[src/rtl/m_hart_mem_arbiter_if.sv]
// Backing-memory command/response port shared by the two-hart DRAM arbiter.
// The arbiter drives the command side (master); the DRAM controller answers (slave).
interface m_hart_mem_arbiter_if;
    logic        w_mem_req;
    logic        w_mem_we;
    logic [31:0] w_mem_addr;
    logic [3:0]  w_mem_be;
    logic [31:0] w_mem_wdata;
    logic [31:0] w_mem_rdata;
    logic        w_mem_ack;

    // Handshake: w_mem_req is a one-cycle strobe; we/addr/be/wdata are held
    // stable from the strobe until w_mem_ack, which completes the command and
    // qualifies w_mem_rdata. Only one command is ever outstanding.
    modport master (
        output w_mem_req, w_mem_we, w_mem_addr, w_mem_be, w_mem_wdata,
        input  w_mem_rdata, w_mem_ack
    );

    modport slave (
        input  w_mem_req, w_mem_we, w_mem_addr, w_mem_be, w_mem_wdata,
        output w_mem_rdata, w_mem_ack
    );
endinterface

[src/rtl/m_hart_mem_arbiter.sv]
// Two-hart DRAM request arbiter: per-hart pending capture, IDLE/REQ/WAIT FSM,
// byte-lane steering and load extension. Define ARB_ROUND_ROBIN_EN for round-robin.
module m_hart_mem_arbiter (
    input  logic                        CLK,
    input  logic                        RST_X,
    input  logic [31:0]                 w_h0_addr,
    input  logic [31:0]                 w_h1_addr,
    input  logic [31:0]                 w_h0_wdata,
    input  logic [31:0]                 w_h1_wdata,
    input  logic                        w_h0_we,
    input  logic                        w_h1_we,
    input  logic                        w_h0_le,
    input  logic                        w_h1_le,
    input  logic [2:0]                  w_h0_ctrl,
    input  logic [2:0]                  w_h1_ctrl,
    output logic                        w_h0_busy,
    output logic                        w_h1_busy,
    output logic [31:0]                 w_h0_odata,
    output logic [31:0]                 w_h1_odata,
    output logic [31:0]                 w_grant,
    output logic [1:0]                  w_dbg_state,
    m_hart_mem_arbiter_if.master        mem
);
    typedef enum logic [1:0] {S_IDLE = 2'd0, S_REQ = 2'd1, S_WAIT = 2'd2} state_t;

    state_t           state;
    logic             owner;
    logic             sel;
    logic [1:0]       pend;
    logic [1:0]       pend_we;
    logic [1:0][31:0] pend_addr;
    logic [1:0][31:0] pend_wdata;
    logic [1:0][2:0]  pend_ctrl;
    logic [1:0][31:0] odata;
    logic [1:0][31:0] in_addr;
    logic [1:0][31:0] in_wdata;
    logic [1:0][2:0]  in_ctrl;
    logic [1:0]       in_we;
    logic [1:0]       in_le;
    logic [31:0]      ld_data;

    assign in_addr  = {w_h1_addr, w_h0_addr};
    assign in_wdata = {w_h1_wdata, w_h0_wdata};
    assign in_ctrl  = {w_h1_ctrl, w_h0_ctrl};
    assign in_we    = {w_h1_we, w_h0_we};
    assign in_le    = {w_h1_le, w_h0_le};

    assign w_h0_busy   = pend[0];
    assign w_h1_busy   = pend[1];
    assign w_h0_odata  = odata[0];
    assign w_h1_odata  = odata[1];
    assign w_grant     = {31'b0, owner};
    assign w_dbg_state = state;

    function automatic logic [3:0] lane_be(input logic [2:0] ctrl, input logic [1:0] a);
        case (ctrl)
            3'b000:  lane_be = 4'b0001 << a;
            3'b001:  lane_be = a[1] ? 4'b1100 : 4'b0011;
            default: lane_be = 4'b1111;
        endcase
    endfunction

    function automatic logic [31:0] lane_wdata(input logic [2:0] ctrl, input logic [31:0] w);
        case (ctrl)
            3'b000:  lane_wdata = {4{w[7:0]}};
            3'b001:  lane_wdata = {2{w[15:0]}};
            default: lane_wdata = w;
        endcase
    endfunction

    function automatic logic [31:0] format_load(input logic [2:0] ctrl, input logic [1:0] a,
                                                input logic [31:0] rdata);
        logic [7:0]  b;
        logic [15:0] hw;
        b  = 8'(rdata >> {a, 3'b000});
        hw = a[1] ? rdata[31:16] : rdata[15:0];
        case (ctrl)
            3'b000:  format_load = {{24{b[7]}}, b};
            3'b001:  format_load = {{16{hw[15]}}, hw};
            3'b100:  format_load = {24'b0, b};
            3'b101:  format_load = {16'b0, hw};
            default: format_load = rdata;
        endcase
    endfunction

    // A lone pending hart always wins; the macro only changes the tie-break.
`ifdef ARB_ROUND_ROBIN_EN
    assign sel = (&pend) ? ~owner : ~pend[0];
`else
    assign sel = ~pend[0];
`endif

    assign ld_data = format_load(pend_ctrl[owner], pend_addr[owner][1:0], mem.w_mem_rdata);

    always_ff @(posedge CLK or negedge RST_X) begin
        if (!RST_X) begin
            state           <= S_IDLE;
            owner           <= 1'b0;
            pend            <= '0;
            pend_we         <= '0;
            pend_addr       <= '0;
            pend_wdata      <= '0;
            pend_ctrl       <= '0;
            odata           <= '0;
            mem.w_mem_req   <= 1'b0;
            mem.w_mem_we    <= 1'b0;
            mem.w_mem_addr  <= '0;
            mem.w_mem_be    <= '0;
            mem.w_mem_wdata <= '0;
        end else begin
            // Capture only while idle; a pulse while busy is dropped.
            for (int h = 0; h < 2; h++) begin
                if (!pend[h] && (in_we[h] || in_le[h])) begin
                    pend[h]       <= 1'b1;
                    pend_we[h]    <= in_we[h];
                    pend_addr[h]  <= in_addr[h];
                    pend_wdata[h] <= in_wdata[h];
                    pend_ctrl[h]  <= in_ctrl[h];
                end
            end

            case (state)
                S_IDLE: begin
                    if (|pend) begin
                        owner           <= sel;
                        state           <= S_REQ;
                        mem.w_mem_req   <= 1'b1;
                        mem.w_mem_we    <= pend_we[sel];
                        mem.w_mem_addr  <= {pend_addr[sel][31:2], 2'b00};
                        mem.w_mem_be    <= pend_we[sel] ? lane_be(pend_ctrl[sel], pend_addr[sel][1:0])
                                                        : 4'b1111;
                        mem.w_mem_wdata <= lane_wdata(pend_ctrl[sel], pend_wdata[sel]);
                    end
                end
                S_REQ: begin
                    mem.w_mem_req <= 1'b0;
                    state         <= S_WAIT;
                end
                S_WAIT: begin
                    if (mem.w_mem_ack) begin
                        if (!pend_we[owner]) begin
                            odata[owner] <= ld_data;
                        end
                        pend[owner] <= 1'b0;
                        state       <= S_IDLE;
                    end
                end
                default: state <= S_IDLE;
            endcase
        end
    end
endmodule
[src/flat_wrapper.sv]
// flat-port wrapper written by rule: the top's interface ports become plain ports
module m_hart_mem_arbiter_flat 
  (CLK, RST_X, w_h0_addr, w_h1_addr, w_h0_wdata, w_h1_wdata, w_h0_we, w_h1_we, w_h0_le, w_h1_le, w_h0_ctrl, w_h1_ctrl, w_h0_busy, w_h1_busy, w_h0_odata, w_h1_odata, w_grant, w_dbg_state, mem_w_mem_req, mem_w_mem_we, mem_w_mem_addr, mem_w_mem_be, mem_w_mem_wdata, mem_w_mem_rdata, mem_w_mem_ack);
  m_hart_mem_arbiter_if mem_i ();
  input  logic CLK;
  input  logic RST_X;
  input  logic [31:0] w_h0_addr;
  input  logic [31:0] w_h1_addr;
  input  logic [31:0] w_h0_wdata;
  input  logic [31:0] w_h1_wdata;
  input  logic w_h0_we;
  input  logic w_h1_we;
  input  logic w_h0_le;
  input  logic w_h1_le;
  input  logic [2:0] w_h0_ctrl;
  input  logic [2:0] w_h1_ctrl;
  output logic w_h0_busy;
  output logic w_h1_busy;
  output logic [31:0] w_h0_odata;
  output logic [31:0] w_h1_odata;
  output logic [31:0] w_grant;
  output logic [1:0] w_dbg_state;
  output wire logic [$bits(mem_i.w_mem_req)-1:0] mem_w_mem_req;
  output wire logic [$bits(mem_i.w_mem_we)-1:0] mem_w_mem_we;
  output wire logic [$bits(mem_i.w_mem_addr)-1:0] mem_w_mem_addr;
  output wire logic [$bits(mem_i.w_mem_be)-1:0] mem_w_mem_be;
  output wire logic [$bits(mem_i.w_mem_wdata)-1:0] mem_w_mem_wdata;
  input wire logic [$bits(mem_i.w_mem_rdata)-1:0] mem_w_mem_rdata;
  input wire logic [$bits(mem_i.w_mem_ack)-1:0] mem_w_mem_ack;
  assign mem_w_mem_req = mem_i.w_mem_req;
  assign mem_w_mem_we = mem_i.w_mem_we;
  assign mem_w_mem_addr = mem_i.w_mem_addr;
  assign mem_w_mem_be = mem_i.w_mem_be;
  assign mem_w_mem_wdata = mem_i.w_mem_wdata;
  assign mem_i.w_mem_rdata = mem_w_mem_rdata;
  assign mem_i.w_mem_ack = mem_w_mem_ack;
  m_hart_mem_arbiter u_core (.CLK(CLK), .RST_X(RST_X), .w_h0_addr(w_h0_addr), .w_h1_addr(w_h1_addr), .w_h0_wdata(w_h0_wdata), .w_h1_wdata(w_h1_wdata), .w_h0_we(w_h0_we), .w_h1_we(w_h1_we), .w_h0_le(w_h0_le), .w_h1_le(w_h1_le), .w_h0_ctrl(w_h0_ctrl), .w_h1_ctrl(w_h1_ctrl), .w_h0_busy(w_h0_busy), .w_h1_busy(w_h1_busy), .w_h0_odata(w_h0_odata), .w_h1_odata(w_h1_odata), .w_grant(w_grant), .w_dbg_state(w_dbg_state), .mem(mem_i));
endmodule
[config.mk]
export PLATFORM = asap7
export DESIGN_NAME = m_hart_mem_arbiter_flat
export DESIGN_NICKNAME = d
export VERILOG_FILES = /design/src/rtl/m_hart_mem_arbiter_if.sv /design/src/rtl/m_hart_mem_arbiter.sv /design/src/flat_wrapper.sv
export SDC_FILE = /design/constraint.sdc
export NUM_CORES = 1
export LEC_CHECK = 0
export ABC_CLOCK_PERIOD_IN_PS = 540
export BUFFER_PORTS_ARGS = -buffer_cell BUFx4_ASAP7_75t_R
export CAP_MARGIN = 20
export CELL_PAD_IN_SITES_DETAIL_PLACEMENT = 0
export CELL_PAD_IN_SITES_GLOBAL_PLACEMENT = 1
export CORE_ASPECT_RATIO = 1.4
export CORE_MARGIN = 1
export CORE_UTILIZATION = 37
export CORNER = BC
export CTS_BUF_LIST = BUFx8_ASAP7_75t_R
export CTS_CLUSTER_SIZE = 24
export DETAILED_ROUTE_END_ITERATION = 8
export PLACE_DENSITY = 0.7
export SLEW_MARGIN = 20
export SYNTH_ARGS = -nofsm -noshare
export SYNTH_HDL_FRONTEND = slang
export SYNTH_SLANG_ARGS = --single-unit
[constraint.sdc]
# times in ps, capacitances in fF
create_clock -name CLK -period 540 [get_ports CLK]
set_input_delay 0 -clock CLK [delete_from_list [all_inputs] [get_ports CLK]]
set_output_delay 0 -clock CLK [all_outputs]
set_load 2 [all_outputs]
==> run_results.csv, run 1 <==
group,metric,value,unit
status,status,"finished clean",
place,gp_congestion,0.585,
grt,grt_pass1_vias,15500,
clocking,clock-root-buffer,"BUFx8",
grt,grt_max_degree,107,
setup_path,start_kind,"flip-flop",
setup_path,ff2ff_path_depth,7,
run,drv_cap,0,
final_layout,drive_above_1_share,0.500,
clocking,cts_made_buffers,31,
routing,first_pass_iters,4,
floorplanning,core,533,um2
synthesis,ys_warn_count,1,
setup_path,cp_max_fo,32,
routing,via_per_inst,6.18,
setup_path,crit_type,"flip-flop to flip-flop",
final_layout,final_common_cell,"BUFx2",
setup_path,rrSetupSlack,161,ps
sta,final_hold_viol_count,0,
floorplanning,rows,101,
clocking,clock_latency,67,ps
synthesis,yosysTopAreaCell,"DFFASRHQNx1",
floorplanning,die_w,21.6,um
grt,grt_pass1_wl,8390,um
final_layout,diodes,0,
synthesis,synth_cell_types,31,
routing,wirelength,5960,um
grt,groute.usage.overall,0.104,
clocking,hold_buffers,428,
clocking,cts_tree,"built",
floorplanning,dieArea,635,um2
setup_path,r2r-start,"u_core.owner",
synthesis,yosys-top-cells-area,"DFFASRHQNx1 (52%), AO21x1 (12%), NOR2x1 (5.3%), INVx1 (4.1%), BUFx2 (4.0%)",
final_layout,fillCellCount,2814,
routing,drc,0,
sta,period_minus_slack,379,ps
clocking,h-tree-depth,1,
pwr,power.leakage,0.156,uW
floorplanning,boundaryPins,343,
sta,finalSetupViolations,0,
sta,finClkSkew,4.34,ps
sta,finalCritPeriodShare,0.701,
grt,grt-ovfl-total,0,
synthesis,syn_inst,1382,
min_path,hp-start,"w_h0_ctrl[2]",
floorplanning,die_h,29.4,um
setup_path,cp.arrival,439,ps
routing,num_vias,18100,
place,dp.final_hpwl,3800,um
routing,wl_per_cell,2.04,um
setup_path,crit_required,601,ps
floorplanning,start_util,0.373,
routing,ant_nets,0,
sta,clock.fmax,2640,MHz
pwr,power,4640,uW
sta,report.final.slew_viol_count,0,
setup_path,end_kind,"flip-flop",
min_path,min_path_cells,6,
routing,drt_first_iter_violations,340,
final_layout,syn2layout_area_growth,54.4,%
setup_path,r2r-end,"u_core.w_h1_odata[25]",
synthesis,synth_area,199,um2
clocking,cts_setup_buffers,0,
final_layout,layout_common_cells,"BUFx2 (781), BUFx4 (308), DFFASRHQNx1 (273), TIEHIx1 (273), AO21x1 (269)",
pwr,p_per_area,15100,mW/mm2
synthesis,synth-seq-area-share,0.521,
min_path,min_path_type,"input port to flip-flop",
clocking,cts_buffer_depth,3,
clocking,clk_pin_slew_worst_paths,12,ps
final_layout,fin_nets,2877,
sta,tns,0,ps
synthesis,synth_top_area_frac,0.521,
sta,grt_setup_unrepaired,"false",
synthesis,ys_ff_latch,273,
min_path,holdPathEnd,"u_core.pend_ctrl[2]",
clocking,cts_num_sinks,273,
synthesis,synth_area_per_cell,0.144,um2
pwr,ir_drop,4.42,mV
sta,slew_headroom,0.340,
sta,tightest_slew,211,ps
place,port_buffers,309,
-- cell type report --
cell class / instances / area (um2) / area share
tap: 202 / 5.89 / 0.0192
tie: 306 / 13.4 / 0.0436
timing repair buffer: 1111 / 91.4 / 0.298
multi-input combinational: 792 / 77.0 / 0.251
inverter: 189 / 8.30 / 0.0270
clock buffer: 38 / 6.65 / 0.0217
clock inverter: 12 / 0.642 / 0.00209
sequential: 273 / 103 / 0.337
-- worst max-delay path by stage --
stage            startpoint                    end  slack [ps]  cells past startpoint
6_report       u_core.owner  u_core.w_h1_odata[25]         161                      7
5_1_grt        u_core.owner  u_core.w_h0_odata[28]         146                      7
4_1_cts        u_core.owner  u_core.w_h0_odata[26]         168                      7
3_5_place_dp   u_core.owner  u_core.w_h0_odata[24]         183                      6
3_3_place_gp   u_core.owner  u_core.w_h1_odata[24]         189                      6
2_1_floorplan  u_core.owner  u_core.w_h0_odata[11]         337                      7
-- sequential cells by signal, indices dropped and copies added, names as in the netlist --
| signal | flops |
|---|---|
| u_core.mem.w_mem_be | 4 |
| u_core.pend_wdata | 64 |
| u_core.pend | 2 |
| u_core.mem.w_mem_wdata | 32 |
| u_core.w_h0_odata | 32 |
| u_core.pend_addr | 64 |
| u_core.mem.w_mem_req | 1 |
| u_core.w_dbg_state | 2 |
| u_core.owner | 1 |
| u_core.w_h1_odata | 32 |
| u_core.mem.w_mem_addr | 30 |
| u_core.mem.w_mem_we | 1 |
| u_core.pend_ctrl | 6 |
| u_core.pend_we | 2 |
-- kinds of logic (layout without fill, tap and decap cells) --
family                 Yosys count  count (layout)  share of synthesized area
and+or+nand+nor                301             301                      0.134
AOI/OAI and AO/OA              491             491                      0.253
other                            2             306                   0.000440
buffers and inverters          315            1350                     0.0911
DFF                            273             273                      0.521
-- layer usage --
metal	GRT usage	wire length (um)	vias to the layer above
M2	0.231	2080	9896
M7	0	0	-
M3	0.215	3000	1136
M1	-	-	6845
M5	0.0279	211	2
M4	0.0347	665	188
M6	0	0	2
-- synth_stat cells --
| library cell | number |
|---|---|
| DFFASRHQNx1 | 273 |
| AO21x1 | 269 |
| INVx1 | 187 |
| NOR2x1 | 121 |
| BUFx2 | 108 |
| AND2x2 | 78 |
| AOI21x1 | 64 |
| NAND2x1 | 57 |
| OA211x2 | 57 |
| OA21x2 | 46 |
| AOI22x1 | 34 |
| OR3x1 | 17 |
| BUFx3 | 12 |
| AND4x1 | 10 |
| OR2x2 | 8 |
| OA222x2 | 7 |
| BUFx6f | 6 |
| OAI21x1 | 6 |
| AND3x1 | 5 |
| OA22x2 | 3 |
| AND5x1 | 2 |
| INVx2 | 2 |
| NAND2x2 | 2 |
| AO21x2 | 1 |
| AO22x1 | 1 |
| AO22x2 | 1 |
| AO32x1 | 1 |
| OA33x2 | 1 |
| OR4x1 | 1 |
| TIEHIx1 | 1 |
| TIELOx1 | 1 |
-- metrics by stage --
stage               cell area (um2)  std cells  worst slack [ps]   util  hold WS, ps
finish                          307       2923               161  0.575         3.52
global route                    307       2923               146  0.575       0.0211
CTS                             280       2566               168  0.525        -42.2
detailed placement              241       2088               183  0.453         20.5
global placement                241       2087               189  0.452         20.3
floorplan                       212       1686               337      -        -16.9
-- critical path, cell delays in order (launching register included) --
cell and delay, ps:
DFFASRHQNx1 84, INVx1 52, AO21x1 67, OA211x2 54, AOI22x1 12, BUFx3 48, AOI22x1 19, BUFx2 19
-- power by group --
part           leakage, uW  internal, uW  switching (uW)  total [uW]
combinational        0.118          1330            1160        2480
clock              0.00611           323             277         599
sequential          0.0317          1300             250        1550
total                0.156          2950            1680        4640
Note: power is estimated with default switching activity, not from simulation.
==> run 2: changes to the inputs <==
--- a/config.mk
+++ b/config.mk
@@ -5,7 +5,7 @@
 export SDC_FILE = /design/constraint.sdc
 export NUM_CORES = 1
 export LEC_CHECK = 0
-export ABC_CLOCK_PERIOD_IN_PS = 540
+export ABC_CLOCK_PERIOD_IN_PS = 350
 export BUFFER_PORTS_ARGS = -buffer_cell BUFx4_ASAP7_75t_R
 export CAP_MARGIN = 20
 export CELL_PAD_IN_SITES_DETAIL_PLACEMENT = 0
==> constraint.sdc (replaced) <==
# times in ps, capacitances in fF
create_clock -name CLK -period 350 [get_ports CLK]
set_input_delay 0 -clock CLK [delete_from_list [all_inputs] [get_ports CLK]]
set_output_delay 0 -clock CLK [all_outputs]
set_load 2 [all_outputs]
==> run 2 against run 1 <==
Effect of this change:
- clock-buffer cell count up 1
- fmax is 25% higher
- sequential share of layout area is 0.20 points lower
- flip-flop and latch count did not move
- sequential power is 54% higher
- worst setup slack worse by 110 ps
- cell count is 0.79% higher
- non-clock buffer count up 18
- die area did not move
- core utilization increased by 0.34 points
- routed wire length grew 1.7%
==> run_results.csv, run 2 (same netlist as run 1, synthesis figures left out) <==
group,metric,value,unit
status,status,"finished clean",
pwr,p_per_area,23300,mW/mm2
sta,tns,0,ps
pwr,power.leakage,0.158,uW
routing,num_vias,18000,
routing,drt_first_iter_violations,397,
floorplanning,core,533,um2
final_layout,finalNonFillerCells,2946,
pwr,ir_drop,6.27,mV
min_path,min_path_type,"input port to flip-flop",
pwr,power_frac_comb,0.537,
place,dp.final_hpwl,3910,um
pwr,p_int,4580,uW
clocking,cts_setup_buffers,0,
sta,final_hold_viol_count,0,
setup_path,start_kind,"flip-flop",
floorplanning,rows,101,
clocking,cts_num_sinks,273,
run,drv_cap,0,
pwr,power,7190,uW
grt,groute.usage.overall,0.105,
floorplanning,die_h,29.4,um
place,port_buffers,309,
setup_path,crit_type,"flip-flop to flip-flop",
pwr,p_sw_frac,0.362,
clocking,cts_tree,"built",
routing,first_pass_iters,4,
sta,report.final.slew_viol_count,0,
final_layout,final_common_cell,"BUFx2",
final_layout,reg_top3,"u_core.pend_addr: 64 flops, u_core.pend_wdata: 64 flops",
setup_path,ff2ff_path_depth,6,
sta,slew_headroom,0.465,
final_layout,syn2layout_area_growth,55.3,%
grt,grt_pass1_wl,8490,um
sta,grt_setup_unrepaired,"false",
final_layout,diodes,0,
sta,tightest_slew,171,ps
routing,wirelength,6060,um
final_layout,drive_above_1_share,0.502,
routing,ant_nets,0,
sta,period_minus_slack,303,ps
min_path,min_path_cells,5,
routing,wl_per_cell,2.06,um
sta,finalCritPeriodShare,0.866,
clocking,h-tree-depth,1,
final_layout,fin_nets,2895,
sta,clock.fmax,3300,MHz
clocking,clock_latency,66,ps
setup_path,crit_required,399,ps
grt,grt_pass1_vias,15700,
setup_path,cp_max_fo,62,
clocking,cts_made_buffers,31,
place,placedCellCount,2101,
grt,grt-ovfl-total,0,
floorplanning,die_w,21.6,um
sta,finalSetupViolations,0,
final_layout,layout_common_cells,"BUFx2 (788), BUFx4 (308), DFFASRHQNx1 (273), TIEHIx1 (273), AO21x1 (269)",
sta,fin_ws,46.9,ps
setup_path,end_kind,"flip-flop",
clocking,clock-root-buffer,"BUFx8",
pwr,switchingPower,2610,uW
place,gp_congestion,0.600,
setup_path,cp.arrival,352,ps
floorplanning,start_util,0.373,
final_layout,final_util,0.579,
sta,finClkSkew,4.39,ps
routing,via_per_inst,6.12,
pwr,p_clk_frac,0.130,
routing,drc,0,
clocking,cts_buffer_depth,3,
floorplanning,boundaryPins,343,
grt,grt_max_degree,73,
clocking,clk_pin_slew_worst_paths,12,ps
place,dpl_worst_slack,57.7,ps
pwr,pwr-share-seq,0.333,
floorplanning,dieArea,635,um2
[run 2: changes by cell type in the layout (fill, tap and decap cells not counted)]
cell / change
BUFx6f: +6
BUFx16f: -1
INVx1: +5
BUFx2: +7
BUFx3: +7
INVx5: -1
[run 2: through the flow]
stage	hold WS, ps	instance area [um2]
global route	0.129	309
global placement	20.3	243
finish	4.22	309
detailed placement	20.5	243
CTS	-40.8	282
floorplan	-16.9	212
[run 2: timing repair]
| action | 4_1_cts | 5_1_grt |
|---|---|---|
| hold buffers | 432 | 356 |
| gates resized for setup | 0 | 0 |
| hold endpoints to repair | 271 | 160 |
[run 2: final cells by class]
class / instances / area [um2]
Clock buffer: 39 / 6.82
Clock inverter: 16 / 0.758
Fill cell: 2777 / 225
Inverter: 189 / 8.30
Multi-Input combinational cell: 792 / 77.0
Sequential cell: 273 / 103
Tap cell: 202 / 5.89
Tie cell: 306 / 13.4
Timing Repair Buffer: 1129 / 92.9
[run 2: power by group through the flow]
stage | registers, uW | clock network [uW] | logic, uW
after detailed placement | 2420 | 0 | 3280
after global routing | 2420 | 986 | 4030
after floorplan | 2360 | 0 | 2460
after global placement | 2410 | 0 | 3250
final | 2390 | 936 | 3860
after CTS | 2390 | 949 | 3660
[run 2: worst max-delay path, cell delays in order, from the launching register on]
cell and delay [ps]:
DFFASRHQNx1 45, INVx2 41, OA21x2 36, NAND2x2 11, INVx2 54, OA211x2 66, AOI21x1 10
[run 2: path summary, 6_finish.rpt]
| check | startpoint | endpoint | slack [ps] |
|---|---|---|---|
| setup reg to reg | u_core.pend[0] | u_core.mem.w_mem_wdata[13] | 47 |
| setup / recovery | u_core.pend[0] | u_core.mem.w_mem_wdata[13] | 47 |
| hold reg to reg | u_core.w_h1_odata[16] | u_core.w_h1_odata[16] | 39 |
| min in group asynchronous | RST_X | u_core.w_h1_odata[25] | 6 |
| max in group asynchronous | RST_X | u_core.pend_addr[39] | 264 |
| hold / removal | mem_w_mem_rdata[9] | u_core.w_h1_odata[9] | 4 |
[run 2: metal layers]
metal  wire [um]  up-vias  track usage  part of all wire
M1             -     6886            -                 -
M2          2080     9851        0.230              0.34
M3          3150     1095        0.226              0.52
M4           642      189       0.0319              0.11
M5           191        0       0.0239             0.031
M6             0        0            0                 0
M7             0        -            0                 0
==> run 3: changes to the inputs <==
--- a/config.mk
+++ b/config.mk
@@ -5,7 +5,7 @@
 export SDC_FILE = /design/constraint.sdc
 export NUM_CORES = 1
 export LEC_CHECK = 0
-export ABC_CLOCK_PERIOD_IN_PS = 350
+export ABC_CLOCK_PERIOD_IN_PS = 270
 export BUFFER_PORTS_ARGS = -buffer_cell BUFx4_ASAP7_75t_R
 export CAP_MARGIN = 20
 export CELL_PAD_IN_SITES_DETAIL_PLACEMENT = 0
@@ -17,7 +17,7 @@
 export CTS_BUF_LIST = BUFx8_ASAP7_75t_R
 export CTS_CLUSTER_SIZE = 24
 export DETAILED_ROUTE_END_ITERATION = 8
-export PLACE_DENSITY = 0.7
+export PLACE_DENSITY = 0.73
 export SLEW_MARGIN = 20
 export SYNTH_ARGS = -nofsm -noshare
 export SYNTH_HDL_FRONTEND = slang
==> constraint.sdc (replaced) <==
# times in ps, capacitances in fF
create_clock -name CLK -period 270 [get_ports CLK]
set_input_delay 0 -clock CLK [delete_from_list [all_inputs] [get_ports CLK]]
set_output_delay 0 -clock CLK [all_outputs]
set_load 2 [all_outputs]
==> run 3 against run 2 <==
Effect of this change:
- clock power is 21% higher
- hold slack worse by 0.24 ps
- sequential power is 30% higher
- register-to-register slack worse by 35 ps
- first-iteration DRC count is 0.76% higher
- design area hardly changed
- clock-buffer cell count is 6 lower
- cell count is 0.27% higher
- power is 29% higher
- worst setup slack worse by 35 ps
- largest cell class unchanged
==> run_results.csv, run 3 (same netlist as run 1, synthesis figures left out) <==
group,metric,value,unit
clocking,cts_tree,"built",
routing,wirelength,6160,um
place,dpl_worst_slack,26.0,ps
status,status,"finished clean",
sta,period_minus_slack,258,ps
place,dp.final_hpwl,3970,um
setup_path,cp.arrival,319,ps
final_layout,fillCellCount,2636,
clocking,hold_buffers,436,
sta,fin_ws,12.3,ps
pwr,switchingPower,3420,uW
final_layout,drive_above_1_share,0.507,
floorplanning,dieArea,635,um2
final_layout,syn2layout_area_growth,55.5,%
pwr,pwr-share-seq,0.334,
routing,ant_nets,0,
pwr,ir_drop,7.27,mV
pwr,power.leakage,0.159,uW
final_layout,fin_nets,2905,
final_layout,regArea,103,um2
setup_path,cp_common_cell,"AOI22x1",
setup_path,cp_cell_sequence,"INVx1 > AO21x1 > OA211x2 > AOI22x1 > BUFx3 > AOI22x1 > BUFx2",
grt,grt_pass1_wl,8560,um
setup_path,path_buf_inv,3,
place,gp_congestion,0.582,
routing,drc,0,
setup_path,crit_required,332,ps
sta,clock.fmax,3880,MHz
clocking,cts_made_buffers,30,
grt,grt_max_degree,73,
clocking,cts_setup_buffers,0,
routing,wl_per_cell,2.09,um
final_layout,reg_top3,"u_core.pend_addr: 64 flops, u_core.pend_wdata: 64 flops",
clocking,clock-root-buffer,"BUFx8",
floorplanning,rows,101,
place,port_buffers,309,
routing,drt_first_iter_violations,400,
clocking,clock_latency,67,ps
grt,grt_pass1_vias,15900,
setup_path,cp_max_fo,12,
clocking,clk_pin_slew_worst_paths,12,ps
sta,tns,0,ps
clocking,h-tree-depth,1,
clocking,cts_num_sinks,273,
pwr,p_clk_frac,0.122,
setup_path,rrSetupSlack,12,ps
final_layout,final_common_cell,"BUFx2",
grt,grt-ovfl-total,0,
clocking,ctsResizeCount,0,
routing,via_per_inst,6.25,
floorplanning,die_h,29.4,um
sta,finalCritPeriodShare,0.954,
final_layout,diodes,0,
floorplanning,core,533,um2
pwr,power_frac_comb,0.544,
sta,finalSetupViolations,0,
pwr,p_sw_frac,0.368,
sta,tightest_slew,162,ps
sta,grt_setup_unrepaired,"false",
final_layout,layout_common_cells,"BUFx2 (785), BUFx4 (308), DFFASRHQNx1 (273), TIEHIx1 (273), AO21x1 (269)",
clocking,cts_buffer_depth,3,
run,drv_cap,0,
sta,report.final.slew_viol_count,0,
grt,groute.usage.overall,0.105,
final_layout,multi_input_area,77.0,um2
routing,first_pass_iters,4,
setup_path,crit_type,"flip-flop to flip-flop",
sta,finClkSkew,5.02,ps
setup_path,end_kind,"flip-flop",
setup_path,start_kind,"flip-flop",
sta,final_hold_viol_count,0,
sta,slew_headroom,0.494,
pwr,p_per_area,30100,mW/mm2
floorplanning,boundaryPins,343,
setup_path,crit_family,"compound AO/OA/AOI/OAI gates",
setup_path,cp_slowest_cell,"DFFASRHQNx1",
setup_path,slowest_delay,58,ps
floorplanning,die_w,21.6,um
floorplanning,start_util,0.373,
min_path,min_path_type,"input port to flip-flop",
routing,num_vias,18500,
pwr,p_int,5870,uW
==> run 3: cell types whose count changed in the layout (fill, tap and decap cells not counted) <==
cell	delta
BUFx6f	+10
INVx2	+10
INVx1	-9
BUFx3	+7
BUFx8	-6
BUFx2	-3
BUFx16f	-2
BUFx12	-1
INVx3	+1
INVx4	+1
==> run 3: cell type report <==
type | count | area share
flip-flops and latches | 273 | 0.335
clock buffers | 33 | 0.0187
repair buffers | 1140 | 0.304
tie cells | 306 | 0.0433
inverters | 189 | 0.0269
multi-input cells | 792 | 0.249
clock inverters | 19 | 0.00359
well taps | 202 | 0.0191
==> run 3: through the flow <==
step                instance area (um2)  instances  power, uW   util  hold WS, ps
finish                              309       2954       9280  0.579         3.98
global route                        309       2954       9600  0.579        0.119
CTS                                 283       2605       9040  0.532        -40.5
detailed placement                  245       2117       7420  0.459         11.3
global placement                    245       2117       7380  0.459         11.7
floorplan                           212       1686       6240      -        -16.9
==> run 3: worst paths after layout <==
check / startpoint / cells past startpoint / end
worst min-delay path: w_h1_wdata[12] / 6 / u_core.pend_wdata[44]
worst max-delay path: u_core.owner / 7 / u_core.w_h1_odata[23]
min in group asynchronous: RST_X / 6 / u_core.mem.w_mem_wdata[10]
worst max register to register: u_core.owner / 7 / u_core.w_h1_odata[23]
worst min register to register: u_core.w_h0_odata[19] / 1 / u_core.w_h0_odata[19]
max in group asynchronous: RST_X / 6 / u_core.w_h0_odata[30]
==> run 3: worst min-delay path, stage by stage <==
cell    delay (ps)
BUFx2           10
BUFx2           12
BUFx4           17
BUFx2           13
OA21x2          15
BUFx2           12
==> run 3: power by group through the flow <==
stage	registers, uW	logic, uW	clock network, uW
floorplan	3050	3190	0
finish	3100	5050	1130
global placement	3120	4260	0
global route	3140	5260	1200
CTS	3100	4800	1140
detailed placement	3130	4290	0
==> run 3: metal layers <==
layer / track usage / vias up / wire (um)
M7: 0 / - / 0
M6: 0 / 2 / 0
M5: 0.0246 / 2 / 226
M4: 0.0319 / 202 / 770
M3: 0.228 / 1406 / 3180
M2: 0.228 / 9947 / 1980
M1: - / 6904 / -
